This run uses the IHP SG13G2 PDK with a modified .lib file. The gates' delay, capacitance and power values were changed, so the results differ from those of the original IHP SG13G2. The other PDK files (.lef, .gds, wire RC) are unchanged.

[src/rtl/bus_sequencer_if.sv]
// ---------------------------------------------------------------------------
// bus_sequencer_if
// Register-file side bus of the bus sequencer.
//
// Signals:
//   INST      [7:0] instruction word addressed by the PC ([7:4] opcode, [3:0] imm)
//   LOADBUS   [3:0] data driven back by the register-file tristates
//   STOREBUS  [3:0] store data towards the register file (mirrors accumulator)
//   nPC_LD          active-low PC load (jump)
//   nPC_OPEN        active-low PC increment
//   nJRD_ST/nJRU_ST/nORD_ST/nORU_ST     active-low register store strobes
//   nJRD_OUT/nJRU_OUT/nIRD_OUT/nIRU_OUT active-low register output enables
//
// Modports:
//   master : sequencer side (drives strobes and STOREBUS)
//   slave  : register-file / program-memory side
// ---------------------------------------------------------------------------
interface bus_sequencer_if;
   logic [7:0] INST;
   logic [3:0] LOADBUS;
   logic [3:0] STOREBUS;
   logic       nPC_LD;
   logic       nPC_OPEN;
   logic       nJRD_ST;
   logic       nJRU_ST;
   logic       nORD_ST;
   logic       nORU_ST;
   logic       nJRD_OUT;
   logic       nJRU_OUT;
   logic       nIRD_OUT;
   logic       nIRU_OUT;

   modport master (
      input  INST, LOADBUS,
      output STOREBUS, nPC_LD, nPC_OPEN,
             nJRD_ST, nJRU_ST, nORD_ST, nORU_ST,
             nJRD_OUT, nJRU_OUT, nIRD_OUT, nIRU_OUT
   );

   modport slave (
      output INST, LOADBUS,
      input  STOREBUS, nPC_LD, nPC_OPEN,
             nJRD_ST, nJRU_ST, nORD_ST, nORU_ST,
             nJRD_OUT, nJRU_OUT, nIRD_OUT, nIRU_OUT
   );
endinterface

[src/rtl/bus_sequencer.sv]
// ---------------------------------------------------------------------------
// bus_sequencer
// Three-cycle instruction sequencer (FETCH -> EXEC -> NEXT) driving the
// active-low strobes of a 4-bit register file, with accumulator A and an
// optional carry/ALU path.
//
// Parameters:
//   ACC_RESET  reset value of accumulator A
//
// Ports:
//   CLK    single clock, rising edge
//   RST    synchronous active-high reset
//   RUN    1 = execute, 0 = halt at next FETCH
//   bus    bus_sequencer_if.master (INST, LOADBUS, STOREBUS, ten strobes)
//   ACC    accumulator A
//   CARRY  carry flag C
//   BUSY   high in any state other than FETCH
//
// Configuration macro:
//   BUS_SEQ_ALU_EN  defined   -> ADDI (opcode B) and JNC (opcode C) active
//                   undefined -> B and C execute as NOP, CARRY stays 0
// ---------------------------------------------------------------------------
module bus_sequencer #(
   parameter logic [3:0] ACC_RESET = 4'h0
) (
   input  logic                   CLK,
   input  logic                   RST,
   input  logic                   RUN,
   bus_sequencer_if.master        bus,
   output logic [3:0]             ACC,
   output logic                   CARRY,
   output logic                   BUSY
);

   typedef enum logic [1:0] {
      S_FETCH,
      S_EXEC,
      S_NEXT
   } state_t;

   typedef enum logic [3:0] {
      OP_NOP  = 4'h0,
      OP_LDI  = 4'h1,
      OP_STJD = 4'h2,
      OP_STJU = 4'h3,
      OP_STOD = 4'h4,
      OP_STOU = 4'h5,
      OP_LDJD = 4'h6,
      OP_LDJU = 4'h7,
      OP_LDID = 4'h8,
      OP_LDIU = 4'h9,
      OP_JMP  = 4'hA,
      OP_ADDI = 4'hB,
      OP_JNC  = 4'hC
   } op_t;

   // Bit positions inside the packed active-low strobe register.
   localparam int unsigned SB_PC_LD   = 0;
   localparam int unsigned SB_PC_OPEN = 1;
   localparam int unsigned SB_JRD_ST  = 2;
   localparam int unsigned SB_JRU_ST  = 3;
   localparam int unsigned SB_ORD_ST  = 4;
   localparam int unsigned SB_ORU_ST  = 5;
   localparam int unsigned SB_JRD_OUT = 6;
   localparam int unsigned SB_JRU_OUT = 7;
   localparam int unsigned SB_IRD_OUT = 8;
   localparam int unsigned SB_IRU_OUT = 9;

   state_t     r_state;
   logic [7:0] r_ireg;
   logic [3:0] r_a;
   logic       r_c;
   logic       r_busy;
   logic [9:0] r_strb;        // active-low, one bit per strobe

   op_t        w_fetch_op;
   op_t        w_exec_op;
   logic [9:0] w_exec_strb;   // strobe pattern for the coming EXEC cycle

   assign w_fetch_op = op_t'(bus.INST[7:4]);
   assign w_exec_op  = op_t'(r_ireg[7:4]);

`ifdef BUS_SEQ_ALU_EN
   logic [4:0] w_sum;
   assign w_sum = {1'b0, r_a} + {1'b0, r_ireg[3:0]};
`endif

   // Decode from INST during FETCH so the EXEC strobe comes straight out of
   // a flop on the first EXEC cycle. JNC looks at C as it stands at fetch,
   // which is the value the preceding instructions left behind.
   always_comb begin
      w_exec_strb = '1;
      case (w_fetch_op)
         OP_STJD: w_exec_strb[SB_JRD_ST]  = 1'b0;
         OP_STJU: w_exec_strb[SB_JRU_ST]  = 1'b0;
         OP_STOD: w_exec_strb[SB_ORD_ST]  = 1'b0;
         OP_STOU: w_exec_strb[SB_ORU_ST]  = 1'b0;
         OP_LDJD: w_exec_strb[SB_JRD_OUT] = 1'b0;
         OP_LDJU: w_exec_strb[SB_JRU_OUT] = 1'b0;
         OP_LDID: w_exec_strb[SB_IRD_OUT] = 1'b0;
         OP_LDIU: w_exec_strb[SB_IRU_OUT] = 1'b0;
         OP_JMP:  w_exec_strb[SB_PC_LD]   = 1'b0;
`ifdef BUS_SEQ_ALU_EN
         OP_JNC:  w_exec_strb[SB_PC_LD]   = r_c;
`endif
         default: w_exec_strb = '1;
      endcase
   end

   always_ff @(posedge CLK) begin
      if (RST) begin
         r_state <= S_FETCH;
         r_ireg  <= 8'h00;
         r_a     <= ACC_RESET;
         r_c     <= 1'b0;
         r_busy  <= 1'b0;
         r_strb  <= '1;
      end else begin
         case (r_state)
            S_FETCH: begin
               r_strb <= '1;
               if (RUN) begin
                  r_ireg  <= bus.INST;
                  r_strb  <= w_exec_strb;
                  r_busy  <= 1'b1;
                  r_state <= S_EXEC;
               end
            end

            S_EXEC: begin
               case (w_exec_op)
                  OP_LDI:  r_a <= r_ireg[3:0];
                  OP_LDJD,
                  OP_LDJU,
                  OP_LDID,
                  OP_LDIU: r_a <= bus.LOADBUS;
`ifdef BUS_SEQ_ALU_EN
                  OP_ADDI: {r_c, r_a} <= w_sum;
`endif
                  default: ;
               endcase
               // A jump taken in EXEC (nPC_LD low) suppresses the increment.
               r_strb             <= '1;
               r_strb[SB_PC_OPEN] <= ~r_strb[SB_PC_LD];
               r_state            <= S_NEXT;
            end

            S_NEXT: begin
               r_strb  <= '1;
               r_busy  <= 1'b0;
               r_state <= S_FETCH;
            end

            default: begin
               r_strb  <= '1;
               r_busy  <= 1'b0;
               r_state <= S_FETCH;
            end
         endcase
      end
   end

   assign bus.STOREBUS = r_a;
   assign bus.nPC_LD   = r_strb[SB_PC_LD];
   assign bus.nPC_OPEN = r_strb[SB_PC_OPEN];
   assign bus.nJRD_ST  = r_strb[SB_JRD_ST];
   assign bus.nJRU_ST  = r_strb[SB_JRU_ST];
   assign bus.nORD_ST  = r_strb[SB_ORD_ST];
   assign bus.nORU_ST  = r_strb[SB_ORU_ST];
   assign bus.nJRD_OUT = r_strb[SB_JRD_OUT];
   assign bus.nJRU_OUT = r_strb[SB_JRU_OUT];
   assign bus.nIRD_OUT = r_strb[SB_IRD_OUT];
   assign bus.nIRU_OUT = r_strb[SB_IRU_OUT];

   assign ACC   = r_a;
   assign CARRY = r_c;
   assign BUSY  = r_busy;

endmodule

[src/flat_wrapper.sv]
// flat-port wrapper written by rule: the top's interface ports become plain ports
module bus_sequencer_flat 
#(
   parameter logic [3:0] ACC_RESET = 4'h0
)
  (CLK, RST, RUN, ACC, CARRY, BUSY, bus_INST, bus_LOADBUS, bus_STOREBUS, bus_nPC_LD, bus_nPC_OPEN, bus_nJRD_ST, bus_nJRU_ST, bus_nORD_ST, bus_nORU_ST, bus_nJRD_OUT, bus_nJRU_OUT, bus_nIRD_OUT, bus_nIRU_OUT);
  bus_sequencer_if bus_i ();
  input  logic CLK;
  input  logic RST;
  input  logic RUN;
  output logic [3:0] ACC;
  output logic CARRY;
  output logic BUSY;
  input wire logic [$bits(bus_i.INST)-1:0] bus_INST;
  input wire logic [$bits(bus_i.LOADBUS)-1:0] bus_LOADBUS;
  output wire logic [$bits(bus_i.STOREBUS)-1:0] bus_STOREBUS;
  output wire logic [$bits(bus_i.nPC_LD)-1:0] bus_nPC_LD;
  output wire logic [$bits(bus_i.nPC_OPEN)-1:0] bus_nPC_OPEN;
  output wire logic [$bits(bus_i.nJRD_ST)-1:0] bus_nJRD_ST;
  output wire logic [$bits(bus_i.nJRU_ST)-1:0] bus_nJRU_ST;
  output wire logic [$bits(bus_i.nORD_ST)-1:0] bus_nORD_ST;
  output wire logic [$bits(bus_i.nORU_ST)-1:0] bus_nORU_ST;
  output wire logic [$bits(bus_i.nJRD_OUT)-1:0] bus_nJRD_OUT;
  output wire logic [$bits(bus_i.nJRU_OUT)-1:0] bus_nJRU_OUT;
  output wire logic [$bits(bus_i.nIRD_OUT)-1:0] bus_nIRD_OUT;
  output wire logic [$bits(bus_i.nIRU_OUT)-1:0] bus_nIRU_OUT;
  assign bus_i.INST = bus_INST;
  assign bus_i.LOADBUS = bus_LOADBUS;
  assign bus_STOREBUS = bus_i.STOREBUS;
  assign bus_nPC_LD = bus_i.nPC_LD;
  assign bus_nPC_OPEN = bus_i.nPC_OPEN;
  assign bus_nJRD_ST = bus_i.nJRD_ST;
  assign bus_nJRU_ST = bus_i.nJRU_ST;
  assign bus_nORD_ST = bus_i.nORD_ST;
  assign bus_nORU_ST = bus_i.nORU_ST;
  assign bus_nJRD_OUT = bus_i.nJRD_OUT;
  assign bus_nJRU_OUT = bus_i.nJRU_OUT;
  assign bus_nIRD_OUT = bus_i.nIRD_OUT;
  assign bus_nIRU_OUT = bus_i.nIRU_OUT;
  bus_sequencer #(.ACC_RESET(ACC_RESET)) u_core (.CLK(CLK), .RST(RST), .RUN(RUN), .bus(bus_i), .ACC(ACC), .CARRY(CARRY), .BUSY(BUSY));
endmodule
[config.mk]
export PLATFORM = ihp-sg13g2
export DESIGN_NAME = bus_sequencer_flat
export DESIGN_NICKNAME = d
export VERILOG_FILES = /design/src/rtl/bus_sequencer_if.sv /design/src/rtl/bus_sequencer.sv /design/src/flat_wrapper.sv
export SDC_FILE = /design/constraint.sdc
export NUM_CORES = 1
export LEC_CHECK = 0
export BUFFER_PORTS_ARGS = -buffer_cell sg13g2_buf_1
export CAP_MARGIN = 20
export CORE_AREA = 25 25 88 91
export CTS_CLUSTER_SIZE = 7
export DETAILED_ROUTE_END_ITERATION = 7
export DIE_AREA = 0 0 113 116
export LIB_FILES = /design/modified/sg13g2_stdcell_typ_1p20V_25C.lib
export MAX_ROUTING_LAYER = Metal4
export PLACE_DENSITY = 0.81
export SLEW_MARGIN = 40
export SYNTH_ARGS = -nofsm -noshare
export SYNTH_HDL_FRONTEND = slang
export SYNTH_SLANG_ARGS = --single-unit
[constraint.sdc]
create_clock -name CLK -period 1.9 [get_ports CLK]
set_input_delay 0.38 -clock CLK [delete_from_list [all_inputs] [get_ports CLK]]
set_output_delay 0.38 -clock CLK [all_outputs]
set_load 0.005 [all_outputs]
[ihp-sg13g2_excerpts/config.mk]
# Excerpt of ihp-sg13g2/config.mk
# A value set with ?= is a default, which the design's own settings replace.
export DONT_USE_CELLS += \
sg13g2_lgcp_1 \
sg13g2_sighold \
sg13g2_slgcp_1 \
sg13g2_dfrbp_2
export CORE_MARGIN ?= 17.5
export PLACE_DENSITY ?= 0.65
export MIN_ROUTING_LAYER    ?= Metal2
export MAX_ROUTING_LAYER    ?= Metal5
[ihp-sg13g2_excerpts/tech.lef]
# Excerpt of ihp-sg13g2/lef/sg13g2_tech.lef
LAYER Metal2
  TYPE ROUTING ;
  DIRECTION VERTICAL ;
  PITCH 0.48 ;
  WIDTH 0.20 ;
END Metal2
LAYER Metal3
  TYPE ROUTING ;
  DIRECTION HORIZONTAL ;
  PITCH 0.42 ;
  WIDTH 0.20 ;
END Metal3
LAYER Metal4
  TYPE ROUTING ;
  DIRECTION VERTICAL ;
  PITCH 0.48 ;
  WIDTH 0.20 ;
END Metal4
LAYER Metal5
  TYPE ROUTING ;
  DIRECTION HORIZONTAL ;
  PITCH 0.42 ;
  WIDTH 0.20 ;
END Metal5
# Excerpt of ihp-sg13g2/lef/sg13g2_stdcell.lef
SITE CoreSite
  CLASS CORE ;
  SIZE 0.48 BY 3.78 ;
END CoreSite
[ihp-sg13g2_excerpts/setRC.tcl]
# Excerpt of ihp-sg13g2/setRC.tcl
# kohm/um and pF/um, for estimates until the routed wires are extracted.
set_layer_rc -layer Metal2 -resistance 2.53519E-03 -capacitance 1.69121E-04
set_layer_rc -layer Metal3 -resistance 1.54329E-03 -capacitance 1.82832E-04
set_layer_rc -layer Metal4 -resistance 6.31424E-04 -capacitance 1.66454E-04
set_layer_rc -layer Metal5 -resistance 6.84051E-04 -capacitance 8.57431E-05
set_wire_rc -signal -resistance 2.07259E-03 -capacitance 1.73072E-04
set_wire_rc -clock -resistance 2.48603E-03 -capacitance 1.44812E-04
[ihp-sg13g2_excerpts/modified/cells.lib]
/* modified .lib: these are not the original PDK's values */
/* An excerpt, not the whole library; the values are the modified ones that the flow read. Cells:
   for some kinds of gate, the type with the most total area after synthesis of run 1. Some cells of
   the worst setup path after layout of run 1 are included. Some of that path's arcs have their
   delay table, with only the index points near the path's slews and loads. The other tables are
   samples, cut to their first index points. Everything else is left out. */
/* /design/modified/sg13g2_stdcell_typ_1p20V_25C.lib (modified) */
library (sg13g2_stdcell_typ_1p20V_25C) {
  delay_model : table_lookup;
  capacitive_load_unit (1,pf);
  leakage_power_unit : "1pW";
  time_unit : "1ns";
  voltage_unit : "1V";
  nom_voltage : 1.2;
  power_lut_template (POWER_7x7ds1) {
    variable_1 : input_transition_time;
    variable_2 : total_output_net_capacitance;
  }
  lu_table_template (TIMING_DELAY_7x7ds1) {
    variable_1 : input_net_transition;
    variable_2 : total_output_net_capacitance;
  }
  power_lut_template (passive_POWER_7x1ds1) {
    variable_1 : input_transition_time;
  }
  cell (sg13g2_a21oi_1) {
    area : 9.072;
    cell_leakage_power : 70.9757;
    pin (Y) {
      direction : "output";
      function : "!((A1*A2)+B1)";
      timing () {
        related_pin : "A1";
        timing_sense : negative_unate;
        timing_type : combinational;
        cell_rise (TIMING_DELAY_7x7ds1) {
          index_1 ("0.0186, 0.0966, 0.174");
          index_2 ("0.001, 0.0234, 0.039");
          values ( \
            "0.0422192, 0.160833, 0.241862", \
            "0.065383, 0.190046, 0.271457", \
            "0.0780629, 0.214607, 0.297054" \
          );
        }
      }
      internal_power () {
        related_pin : "B1";
        rise_power (POWER_7x7ds1) {
          index_1 ("0.0186, 0.0966, 0.174");
          index_2 ("0.001, 0.0234, 0.039");
          values ( \
            "0.0019843, 0.00238021, 0.00234369", \
            "0.00193171, 0.00216001, 0.00220251", \
            "0.00206797, 0.00209228, 0.00214493" \
          );
        }
      }
    }
    pin (A1) {
      direction : "input";
      capacitance : 0.00250155;
    }
    pin (A2) {
      direction : "input";
      capacitance : 0.00253108;
    }
    pin (B1) {
      direction : "input";
      capacitance : 0.00238898;
    }
  }
  cell (sg13g2_and2_1) {
    area : 9.072;
    cell_leakage_power : 105.96;
    pin (X) {
      direction : "output";
      function : "(A*B)";
      timing () {
        related_pin : "A";
        timing_sense : positive_unate;
        timing_type : combinational;
        cell_rise (TIMING_DELAY_7x7ds1) {
          index_1 ("0.0186, 0.0966");
          index_2 ("0.001, 0.0234");
          values ( \
            "0.0391155, 0.0796984", \
            "0.0581074, 0.0992645" \
          );
        }
      }
    }
    pin (A) {
      direction : "input";
      capacitance : 0.00205947;
    }
    pin (B) {
      direction : "input";
      capacitance : 0.00205426;
    }
  }
  cell (sg13g2_buf_1) {
    area : 7.2576;
    cell_leakage_power : 68.3965;
    pin (X) {
      direction : "output";
      function : "A";
      timing () {
        related_pin : "A";
        timing_sense : positive_unate;
        timing_type : combinational;
        cell_fall (TIMING_DELAY_7x7ds1) {
          index_1 ("0.0186, 0.0966");
          index_2 ("0.001, 0.0234, 0.039, 0.0648");
          values ( \
            "0.029511, 0.060419, 0.0799534, 0.112094", \
            "0.0478695, 0.0795962, 0.0991676, 0.131334" \
          );
        }
      }
    }
    pin (A) {
      direction : "input";
      capacitance : 0.00221812;
    }
  }
  cell (sg13g2_dfrbpq_1) {
    area : 48.9888;
    cell_leakage_power : 418.623;
    pin (Q) {
      direction : "output";
      function : "IQ";
      timing () {
        related_pin : "CLK";
        timing_sense : non_unate;
        timing_type : rising_edge;
        cell_rise (TIMING_DELAY_7x7ds1) {
          index_1 ("0.0186, 0.0966");
          index_2 ("0.001, 0.0234");
          values ( \
            "0.134428, 0.190538", \
            "0.166739, 0.223344" \
          );
        }
      }
    }
    pin (CLK) {
      direction : "input";
      capacitance : 0.00282507;
      internal_power () {
        rise_power (passive_POWER_7x1ds1) {
          index_1 ("0.0186, 0.0966");
          values ( \
            "0.00618621, 0.00596988" \
          );
        }
      }
    }
    pin (D) {
      direction : "input";
      capacitance : 0.00144801;
    }
    pin (RESET_B) {
      direction : "input";
      capacitance : 0.00518839;
    }
    ff (IQ,IQN) {
      clear : "RESET_B'";
      clocked_on : "CLK";
      next_state : "D";
    }
  }
  cell (sg13g2_inv_1) {
    area : 5.4432;
    cell_leakage_power : 45.3623;
    pin (Y) {
      direction : "output";
      function : "!(A)";
      timing () {
        related_pin : "A";
        timing_sense : negative_unate;
        timing_type : combinational;
        cell_fall (TIMING_DELAY_7x7ds1) {
          index_1 ("0.0186, 0.0966, 0.174");
          index_2 ("0.001, 0.0234");
          values ( \
            "0.0129245, 0.0468963", \
            "0.0257947, 0.0766025", \
            "0.0327644, 0.0987318" \
          );
        }
      }
    }
    pin (A) {
      direction : "input";
      capacitance : 0.00295347;
    }
  }
  cell (sg13g2_mux2_1) {
    area : 18.144;
    cell_leakage_power : 256.193;
    pin (X) {
      direction : "output";
      function : "(!S*A0)+(S*A1)";
      timing () {
        related_pin : "A0";
        timing_sense : positive_unate;
        timing_type : combinational;
        cell_rise (TIMING_DELAY_7x7ds1) {
          index_1 ("0.0186, 0.0966");
          index_2 ("0.001, 0.0234, 0.039");
          values ( \
            "0.0660981, 0.125182, 0.16232", \
            "0.0958103, 0.155173, 0.192392" \
          );
        }
      }
    }
    pin (A0) {
      direction : "input";
      capacitance : 0.0025303;
    }
    pin (A1) {
      direction : "input";
      capacitance : 0.002625;
    }
    pin (S) {
      direction : "input";
      capacitance : 0.00459578;
    }
  }
  cell (sg13g2_nand2_1) {
    area : 7.2576;
    cell_leakage_power : 79.6207;
    pin (Y) {
      direction : "output";
      function : "!(A*B)";
      internal_power () {
        related_pin : "B";
        rise_power (POWER_7x7ds1) {
          index_1 ("0.0186, 0.0966");
          index_2 ("0.001, 0.0234");
          values ( \
            "0.0015537, 0.00167122", \
            "0.00143219, 0.00156279" \
          );
        }
      }
    }
    pin (A) {
      direction : "input";
      capacitance : 0.00222217;
    }
    pin (B) {
      direction : "input";
      capacitance : 0.00229315;
    }
  }
  cell (sg13g2_nand2b_1) {
    area : 9.072;
    pin (Y) {
      direction : "output";
      function : "!(!A_N*B)";
      timing () {
        related_pin : "B";
        timing_sense : negative_unate;
        timing_type : combinational;
        cell_fall (TIMING_DELAY_7x7ds1) {
          index_1 ("0.0186, 0.0966, 0.174");
          index_2 ("0.001, 0.0234, 0.039");
          values ( \
            "0.0227132, 0.0795036, 0.117877", \
            "0.0367015, 0.10078, 0.139708", \
            "0.0452555, 0.119299, 0.160167" \
          );
        }
      }
    }
    pin (A_N) {
      direction : "input";
      capacitance : 0.00172648;
    }
    pin (B) {
      direction : "input";
      capacitance : 0.00232953;
    }
  }
  cell (sg13g2_nor3_1) {
    area : 9.072;
    pin (Y) {
      direction : "output";
      function : "!(A+B+C)";
      timing () {
        related_pin : "C";
        timing_sense : negative_unate;
        timing_type : combinational;
        cell_rise (TIMING_DELAY_7x7ds1) {
          index_1 ("0.0186, 0.0966");
          index_2 ("0.001, 0.0234, 0.039");
          values ( \
            "0.0307832, 0.143306, 0.21981", \
            "0.0447597, 0.159779, 0.236583" \
          );
        }
      }
    }
    pin (A) {
      direction : "input";
      capacitance : 0.00292065;
    }
    pin (B) {
      direction : "input";
      capacitance : 0.00293159;
    }
    pin (C) {
      direction : "input";
      capacitance : 0.0028118;
    }
  }
  cell (sg13g2_nor3_2) {
    area : 16.3296;
    cell_leakage_power : 126.283;
    pin (Y) {
      direction : "output";
      function : "!(A+B+C)";
    }
    pin (A) {
      direction : "input";
      capacitance : 0.0055869;
    }
    pin (B) {
      direction : "input";
      capacitance : 0.00557925;
    }
    pin (C) {
      direction : "input";
      capacitance : 0.00540469;
    }
  }
  cell (sg13g2_o21ai_1) {
    area : 9.072;
    cell_leakage_power : 82.316;
    pin (Y) {
      direction : "output";
      function : "!((A1+A2)*B1)";
      timing () {
        related_pin : "A1";
        timing_sense : negative_unate;
        timing_type : combinational;
        cell_rise (TIMING_DELAY_7x7ds1) {
          index_1 ("0.0186, 0.0966, 0.174");
          index_2 ("0.001, 0.0234");
          values ( \
            "0.0380997, 0.127467", \
            "0.0543485, 0.145938", \
            "0.0649139, 0.161746" \
          );
        }
      }
    }
    pin (A1) {
      direction : "input";
      capacitance : 0.00306811;
    }
    pin (A2) {
      direction : "input";
      capacitance : 0.00303995;
    }
    pin (B1) {
      direction : "input";
      capacitance : 0.00292076;
    }
  }
  cell (sg13g2_or2_1) {
    area : 9.072;
    cell_leakage_power : 80.4265;
    pin (X) {
      direction : "output";
      function : "(A+B)";
      timing () {
        related_pin : "A";
        timing_sense : positive_unate;
        timing_type : combinational;
        cell_rise (TIMING_DELAY_7x7ds1) {
          index_1 ("0.0186, 0.0966, 0.174");
          index_2 ("0.001, 0.0234, 0.039");
          values ( \
            "0.030438, 0.0660641, 0.089518", \
            "0.0505064, 0.0864151, 0.109898", \
            "0.0634484, 0.0998266, 0.123287" \
          );
        }
      }
    }
    pin (A) {
      direction : "input";
      capacitance : 0.00199969;
    }
    pin (B) {
      direction : "input";
      capacitance : 0.00186067;
    }
  }
  cell (sg13g2_tiehi) {
    area : 7.2576;
    cell_leakage_power : 54.0015;
    pin (L_HI) {
      direction : "output";
      function : "1";
    }
  }
}
(results with the modified .lib)
# The excerpt's cells in the synthesized netlist of run 1
[synth_cells_by_type]
columns = ["lib_cell", "n", "total_area_um2"]
rows = [
  ["dfrbpq_1", 25, 1224.7],
  ["nand2_1", 22, 159.7],
  ["a21oi_1", 9, 81.6],
  ["mux2_1", 4, 72.6],
  ["nor3_2", 4, 65.3],
  ["buf_1", 7, 50.8],
  ["and2_1", 5, 45.4],
  ["inv_1", 5, 27.2],
  ["nor3_1", 3, 27.2],
  ["nand2b_1", 2, 18.1],
  ["o21ai_1", 2, 18.1],
  ["or2_1", 2, 18.1],
  ["tiehi", 1, 7.3],
  ["types not in the excerpt (7)", 21, 192.3],
  ["total", 112, 2008.5],
]

# Slew, load and delay along the final worst setup path of run 1
# Extracted parasitics: loads include the wires, and delays are computed at the effective capacitance, not at the whole load.
[layout_launch]
kind = "input to register"
input_arrival_ns = 0.3800
[layout_arcs]
columns = ["lib_cell", "arc", "edges", "wire_delay_in_ns", "input_slew_ns", "load_pF", "arc_delay_ns", "out_arrival_ns"]
rows = [
  ["buf_1", "A to X", "fall to fall", 0.0000, 0.0001, 0.0269, 0.0600, 0.4401],
  ["nor3_1", "C to Y", "fall to rise", 0.0003, 0.0499, 0.0195, 0.1299, 0.5703],
  ["inv_1", "A to Y", "rise to fall", 0.0002, 0.1521, 0.0076, 0.0489, 0.6194],
  ["nor3_1", "C to Y", "fall to rise", 0.0001, 0.0339, 0.0080, 0.0686, 0.6882],
  ["nand2b_1", "B to Y", "rise to fall", 0.0001, 0.0751, 0.0041, 0.0415, 0.7297],
]
[layout_path_end]
t_arrival_ns = 0.7297
required_time_ns = 1.9090
setup_slack_ns = 1.1792

(results with the modified .lib)
==> results.cfg, run 1 <==
[run_status]
outcome = finished clean

[global_routing]
grtUsagemetal4_pct = 0
grt_use_total_pct = 5.55
grt_overflow_total = 0
antenna_found_initial = 0
grt.busiest_layer = Metal2
grt_use_metal3_pct = 5.10
grt_max_degree = 9
metal2_usage_pct = 11.7
first_global_vias = 864
grt_pass1_wl_um = 5560

[synthesis]
yosysWarnings = 1
synth_area_um2 = 2010
synth-seq-area-share_pct = 61.0
synth-main-ff-cell = dfrbpq_1
yosysTopAreaCell = dfrbpq_1
synth-seq-cells = 25
ys_types = 20
postSynthAreaPerCell_um2 = 17.9
synth_top_cell_area_share_pct = 61.0
synth.area.top_cells = dfrbpq_1, nand2_1, a21oi_1
synthCells = 112

[run]
maxCapViolCount = 0

[worst_setup_path]
worstPathRequired_ns = 1.91
r2r_end = u_core.ACC[2]
end_kind = flop
crit_end = u_core.r_strb[8]
reg2reg_slack_ns = 1.22
critical-path-max-stage-delay_ns = 0.13
cp.arrival_ns = 0.73
critPathLaunch = RST
r2r_start = u_core.r_ireg[5]
cp.buffers_inverters = 2
crit_chain = buf_1, nor3_1, inv_1, nor3_1, nand2b_1
criticalPathCategory = in -> reg
r2r_cells = 5
cp-start-kind = input port
worst_path_dominant_cell_family = simple AND/OR/NAND/NOR gates
worst_path_most_repeated_cell = nor3_1
cp.depth = 5
cpMaxStageDelayCell = nor3_1
worst-path-max-fanout = 7

[floorplan]
rows = 17
core_um2 = 4010
num_tap_cells = 0
die_y_um = 116
dieArea_um2 = 13100
io_pins = 35
start_util_pct = 50.1
die_x_um = 113

[pwr]
power.density_nw_per_um2 = 248
ir_drop_v = 0.00156
p_leak_nw = 94.3

[sta]
min_period_over_period_pct = 37.9
fmax_mhz = 1390
worst_pin_slew_ns = 0.152
rsz0062_at_grt = no
setup_tns_ns = 0
holdWs_ns = 0.210
maxSlewViolCount = 0
period_needed_ns = 0.721
setup_ws_ns = 1.18
hold_viol_final = 0
drv_fanout = 0
setup_violations = 0
clock_skew_ns = 0.00212
relSlewSlack_pct = 93.9

[worst_hold_path]
min_path_type = reg -> reg

[finish]
fill_cells = 224
layout-drive-gt1-share_pct = 5.29
fin_nets = 184
stdcell_count = 170
syn_to_final_growth_pct = 20.8
final_cell_mix = buf_1, dfrbpq_1, tiehi
n_antenna_cell = 0
final_common_cell = buf_1

[clock_network]
postCtsHoldBufs = 0
cts_root_buf = buf_2
htreeDepth = 2
postCtsSetupBuffers = 0
cts.sinks = 25
cts_tree = done
cts_made_buffers = 5
clock_path_buffers = 2
clk_pin_slew_worst_paths_ns = 0.04
ctsResizeCount = 0
insertion_delay_ns = 0.11

[route]
vias = 832
wirelength_um = 3620
drt_iter0_drc = 66
ant_nets = 0
viasPerCell = 4.89
wire_per_inst_um = 21.3
first_pass_iters = 4
drcViolationCount = 0

[place]
placed_cells = 162
post-place-ws_ns = 1.08
post-dp-hpwl_um = 3100
io_buffers = 33
place_congestion = 0.654
[layout make-up]
class	instances	area, um2	share of cell area (%)
flip-flops and latches	25	1220	50.5
multi-input cells	72	677	27.9
repair buffers	34	247	10.2
tie cells	26	189	7.78
clock buffers	5	45.4	1.87
inverters	5	27.2	1.12
clock inverters	3	16.3	0.673
[logic make-up (layout without fill, tap and decap cells)]
family	count (synthesis)	after routing	synth area share, %
AO/OA/AOI/OAI	11	11	4.97
buffers and inverters	13	47	4.61
flip-flops	25	25	61.0
multiplexers	4	4	3.61
other	2	26	0.723
AND/OR/NAND/NOR	57	57	25.1
[per-layer routing]
metal | vias to the layer above | wire (um)
Metal1 | 468 | -
Metal2 | 352 | 2210
Metal3 | 12 | 1390
Metal4 | 0 | 23
Metal5 | - | 0
[flip-flops by register name, summed over array words and instances, names as in the netlist]
name / flops
u_core.r_state: 2
u_core.ACC: 4
u_core.r_strb: 10
u_core.BUSY: 1
u_core.r_ireg: 8
[stage by stage]
stage | instance area (um2) | utilization (%) | power [mW]
2_1_floorplan | 2180 | - | 0.443
3_3_place_gp | 2360 | 59.0 | 0.459
3_5_place_dp | 2360 | 59.0 | 0.463
4_1_cts | 2430 | 60.5 | 0.608
5_1_grt | 2430 | 60.5 | 0.635
6_report | 2430 | 60.5 | 0.602
[Yosys cell counts (2+ instances only)]
library cell	count
nand2b_1	2
buf_1	7
nor3_2	4
and2_1	5
nor3_1	3
nand4_1	2
nor2_1	7
mux2_1	4
nand3b_1	2
nor2b_1	7
dfrbpq_1	25
o21ai_1	2
nand2_1	22
a21oi_1	9
or2_1	2
inv_1	5
[worst reg2reg max path, stage by stage (launching register included)]
cell	delay, ns
dfrbpq_1	0.16
or2_1	0.07
o21ai_1	0.13
mux2_1	0.16
nor2b_1	0.05
nor3_2	0.02
[worst min-delay path by stage]
| stage | start | end | depth (start not counted) |
|---|---|---|---|
| after floorplan | u_core.r_strb[0] | u_core.r_strb[1] | 1 |
| after global placement | u_core.r_strb[0] | u_core.r_strb[1] | 1 |
| after detailed placement | u_core.r_strb[0] | u_core.r_strb[1] | 1 |
| after CTS | u_core.r_strb[0] | u_core.r_strb[1] | 1 |
| after global routing | u_core.r_strb[0] | u_core.r_strb[1] | 1 |
| final | u_core.r_strb[0] | u_core.r_strb[1] | 1 |
[where the power goes]
group,switching (mW),internal [mW]
logic,0.0369,0.0208
registers,0.00657,0.395
clock network,0.108,0.0340
Note: power is estimated with default switching activity, not from simulation.
==> run 2: changes to the inputs <==
Settings changed: ABC_AREA set to 1, CORE_AREA 25 25 88 91 to unset, CORE_MARGIN set to 25, CORE_UTILIZATION set to 51, DIE_AREA 0 0 113 116 to unset, PLACE_DENSITY 0.81 to 0.8.
Clock period 1.9 ns to 0.8 ns, I/O delays scaled along.
(results with the modified .lib)
==> run 2 against run 1 <==
- clock-buffer cell count unchanged
- sequential power increased by 140%
- global-route usage rose by 0.13 points
- clock power grew 140%
- final cell count increased by 8.8%
- combinational power grew to 2.6 times the previous value
- critical path type is now reg -> reg
- critical endpoint is now u_core.r_ireg[7]
==> results.cfg, run 2 <==
[place]
io_buffers = 33
place_congestion = 0.647
post-place-ws_ns = 0.233
post-dp-hpwl_um = 2910
placed_cells = 177
placed_cell_area_um2 = 2390

[clock_network]
htreeDepth = 2
postCtsSetupBuffers = 0
clk_pin_slew_worst_paths_ns = 0.04
cts_root_buf = buf_2
clock_path_buffers = 2
cts_tree = done
cts.sinks = 25
postCtsHoldBufs = 0
ctsResizeCount = 0
insertion_delay_ns = 0.11
cts_made_buffers = 5

[finish]
largest_register_ffs = 10
n_antenna_cell = 0
fill_cells = 209
final_cell_mix = buf_1, dfrbpq_1, tiehi
final_area_um2 = 2450
layout-drive-gt1-share_pct = 6.49
regMostFlops = u_core.r_strb
multiInputGateArea_um2 = 606
final_common_cell = buf_1
fin_nets = 199
stdcell_count = 185
regArea_um2 = 1220
syn_to_final_growth_pct = 19.4

[floorplan]
core_um2 = 3800
die_x_um = 113
start_util_pct = 54.0
io_pins = 35
dieArea_um2 = 12900
rows = 16
die_y_um = 113
num_tap_cells = 0

[worst_hold_path]
holdPathStages = 2
min_path_type = in -> reg

[global_routing]
grt_max_degree = 9
grt_use_total_pct = 5.68
first_global_vias = 895
grt_overflow_total = 0
antenna_found_initial = 0
grt_pass1_wl_um = 5540

[worst_setup_path]
criticalPathCategory = reg -> reg
worst-path-max-fanout = 8
end_kind = flop
worstPathRequired_ns = 0.80
cp-start-kind = flop
cp.arrival_ns = 0.58
r2r_cells = 5

[route]
wire_per_inst_um = 18.7
ant_nets = 0
drcViolationCount = 0
top_layer_used = Metal4
first_pass_iters = 4
wirelength_um = 3460
drt_iter0_drc = 59
wl_metal3_um = 1390
metal2_length_um = 2010
vias = 878
viasPerCell = 4.75
dr_wl_metal4_um = 60

[synthesis]
postSynthAreaPerCell_um2 = 16.4
synth_area_um2 = 2050
synth-seq-cells = 25
synth_top_cell_area_share_pct = 59.6
synth-main-ff-cell = dfrbpq_1
synthCells = 125
ys_types = 21
synth.area.top_cells = dfrbpq_1, nand2_1, o21ai_1
synth_most_common_cell = dfrbpq_1
synth_commonest_cells = dfrbpq_1, nand2_1, inv_1, nor2_1, o21ai_1
synth-seq-area-share_pct = 59.6
yosysTopAreaCell = dfrbpq_1
yosysWarnings = 1

[pwr]
finalPower_mw = 1.45
power.density_nw_per_um2 = 591
p_leak_nw = 80.4
ir_drop_v = 0.00492

[sta]
hold_viol_final = 0
min_period_over_period_pct = 72.5
relSlewSlack_pct = 95.3
drv_fanout = 0
fmax_mhz = 1720
period_needed_ns = 0.580
setup_tns_ns = 0
clock_skew_ns = 0.00358
rsz0062_at_grt = no
setup_violations = 0
setup_ws_ns = 0.220
maxSlewViolCount = 0
worst_pin_slew_ns = 0.119

[run_status]
outcome = finished clean

[run]
maxCapViolCount = 0
## run 2: worst max-delay path, stage by stage (launching register included)
cell,delay (ns)
dfrbpq_1,0.20
inv_4,0.02
nand3b_1,0.07
buf_1,0.08
o21ai_1,0.06
a21oi_1,0.03
## run 2: worst paths after layout
| check | end | slack [ns] | start |
|---|---|---|---|
| setup / recovery | u_core.r_ireg[7] | 0.22 | u_core.r_state[0] |
| setup reg to reg | u_core.r_ireg[7] | 0.22 | u_core.r_state[0] |
| hold / removal | u_core.r_state[0] | 0.15 | RST |
| hold reg to reg | u_core.r_strb[1] | 0.22 | u_core.r_strb[0] |
## run 2: logic make-up after synthesis
| logic type | count (synthesis) | share of synthesized area, % |
|---|---|---|
| buffers and inverters | 27 | 10.2 |
| DFF | 25 | 59.6 |
| other | 2 | 0.707 |
| AOI/OAI and AO/OA | 21 | 9.45 |
| and+or+nand+nor | 50 | 20.1 |
## run 2: per-stage QoR
stage               utilization [%]  hold WS (ns)
floorplan                         -         0.200
global placement               62.9         0.218
detailed placement             62.9         0.225
CTS                            64.5         0.143
global route                   64.5         0.131
finish                         64.5         0.149
## run 2: final cells by class
| type | instances | area share (%) |
|---|---|---|
| Inverter | 19 | 4.51 |
| Tie cell | 26 | 7.69 |
| Clock buffer | 5 | 1.85 |
| Clock inverter | 3 | 0.666 |
| Timing Repair Buffer | 36 | 10.7 |
| Multi-Input combinational cell | 71 | 24.7 |
| Sequential cell | 25 | 49.9 |
## run 2: metal layers
layer,track usage (%),vias up
Metal5,-,-
Metal4,0,0
Metal3,6.19,20
Metal2,10.7,361
Metal1,-,497
## run 2: report_power, final
| part | switching [mW] | internal, mW | total, mW |
|---|---|---|---|
| Sequential | 0.0180 | 0.946 | 0.964 |
| Clock | 0.256 | 0.0809 | 0.337 |
| Combinational | 0.105 | 0.0437 | 0.148 |
==> run 3: changes to the inputs <==
Settings changed: ABC_AREA 1 to 0.
(results with the modified .lib)
==> run 3 against run 2 <==
- worst setup slack lost 0.087 ns
- maximum frequency shrank 13%
- cell area shrank 1.1%
- critical endpoint is now u_core.ACC[2]
- largest cell class unchanged
==> results.cfg, run 3 (synthesis gave the netlist of run 1 again) <==
[worst_setup_path]
cp.buffers_inverters = 0
r2r_cells = 5
crit_chain = or2_1, o21ai_1, mux2_1, nor2b_1, nor3_2
r2r_start = u_core.r_ireg[5]
worstPathRequired_ns = 0.81
cpMaxStageDelayCell = dfrbpq_1
cp.depth = 5
cp.arrival_ns = 0.68
critPathLaunch = u_core.r_ireg[5]
end_kind = flop
worst-path-max-fanout = 4
worst_path_dominant_cell_family = flip-flops
criticalPathCategory = reg -> reg
cp-start-kind = flop
reg2reg_slack_ns = 0.13
critical-path-max-stage-delay_ns = 0.16
r2r_end = u_core.ACC[2]

[floorplan]
die_y_um = 113
core_um2 = 3740
num_tap_cells = 0
die_x_um = 113
io_pins = 35
rows = 16
dieArea_um2 = 12700
start_util_pct = 53.6

[sta]
maxSlewViolCount = 0
period_needed_ns = 0.667
relSlewSlack_pct = 94.5
clock_skew_ns = 0.00381
hold_viol_final = 0
rsz0062_at_grt = no
drv_fanout = 0
fmax_mhz = 1500
worst_pin_slew_ns = 0.138
min_period_over_period_pct = 83.4
setup_tns_ns = 0
setup_violations = 0

[route]
wire_per_inst_um = 20.4
metal2_length_um = 2000
dr_wl_metal4_um = 82
wirelength_um = 3470
viasPerCell = 4.64
ant_nets = 0
wl_metal3_um = 1390
first_pass_iters = 4
top_layer_used = Metal4
drcViolationCount = 0
drt_iter0_drc = 44
vias = 789

[global_routing]
antenna_found_initial = 0
grt_pass1_wl_um = 5510
first_global_vias = 853
grt_overflow_total = 0
grt_use_total_pct = 5.74
grt_max_degree = 9

[run]
maxCapViolCount = 0

[finish]
layout-drive-gt1-share_pct = 5.29
multiInputGateArea_um2 = 677
fin_nets = 184
n_antenna_cell = 0
final_cell_mix = buf_1, dfrbpq_1, tiehi
final_area_um2 = 2430
syn_to_final_growth_pct = 20.8
regMostFlops = u_core.r_strb
final_util_pct = 64.8
fill_cells = 198
largest_register_ffs = 10
regArea_um2 = 1220
final_common_cell = buf_1

[pwr]
power.switching_mw = 0.353
power.internal_mw = 1.07
power.density_nw_per_um2 = 586
p_leak_nw = 78.9
p_sw_share_pct = 24.8
p_clk_share_pct = 23.4
power_frac_comb_pct = 9.5
p_seq_share_pct = 67.0
ir_drop_v = 0.00470

[clock_network]
cts.sinks = 25
cts_made_buffers = 5
clk_pin_slew_worst_paths_ns = 0.04
postCtsSetupBuffers = 0
ctsResizeCount = 0
clock_path_buffers = 2
postCtsHoldBufs = 0
cts_tree = done
insertion_delay_ns = 0.11
htreeDepth = 2
cts_root_buf = buf_2

[place]
io_buffers = 33
placed_cell_area_um2 = 2360
post-dp-hpwl_um = 2910
place_congestion = 0.661

[worst_hold_path]
holdPathStages = 3
hp-start = bus_INST[0]
min_path_type = in -> reg
worstHoldEndpoint = u_core.r_ireg[0]

[run_status]
outcome = finished clean
[run 3: power groups by stage]
stage / Sequential (mW) / Clock (mW) / Combinational (mW)
2_1_floorplan: 0.960 / 0 / 0.0920
3_3_place_gp: 0.962 / 0 / 0.130
3_5_place_dp: 0.963 / 0 / 0.134
4_1_cts: 0.953 / 0.349 / 0.135
5_1_grt: 0.955 / 0.400 / 0.163
6_report: 0.953 / 0.333 / 0.136
[run 3: through the flow]
| step | power, mW | hold WS (ns) | cells | setup slack (ns) |
|---|---|---|---|---|
| 2_1_floorplan | 1.05 | 0.196 | 136 | 0.188 |
| 3_3_place_gp | 1.09 | 0.198 | 162 | 0.158 |
| 3_5_place_dp | 1.10 | 0.195 | 162 | 0.136 |
| 4_1_cts | 1.44 | 0.162 | 170 | 0.125 |
| 5_1_grt | 1.52 | 0.158 | 170 | 0.0692 |
| 6_report | 1.42 | 0.164 | 170 | 0.133 |
[run 3: worst max-delay path by stage]
stage                          to  slack (ns)
global placement    u_core.ACC[2]        0.16
global route        u_core.ACC[0]        0.07
finish              u_core.ACC[2]        0.13
CTS                 u_core.ACC[2]        0.13
floorplan           u_core.ACC[0]        0.19
detailed placement  u_core.ACC[2]        0.14
[run 3: final cells by class]
type | count | share of cell area (%)
sequential | 25 | 50.5
multi-input combinational | 72 | 27.9
timing repair buffer | 34 | 10.2
tie | 26 | 7.78
clock buffer | 5 | 1.87
inverter | 5 | 1.12
clock inverter | 3 | 0.673
[run 3: worst reg2reg max path, stage by stage (launching register included)]
cell and delay (ns):
dfrbpq_1 0.16, or2_1 0.07, o21ai_1 0.12, mux2_1 0.16
nor2b_1 0.04, nor3_2 0.02
[run 3: layer usage]
| metal | GRT usage (%) | vias up |
|---|---|---|
| Metal5 | - | - |
| Metal4 | 0 | 0 |
| Metal3 | 5.81 | 9 |
| Metal2 | 11.4 | 316 |
| Metal1 | - | 464 |
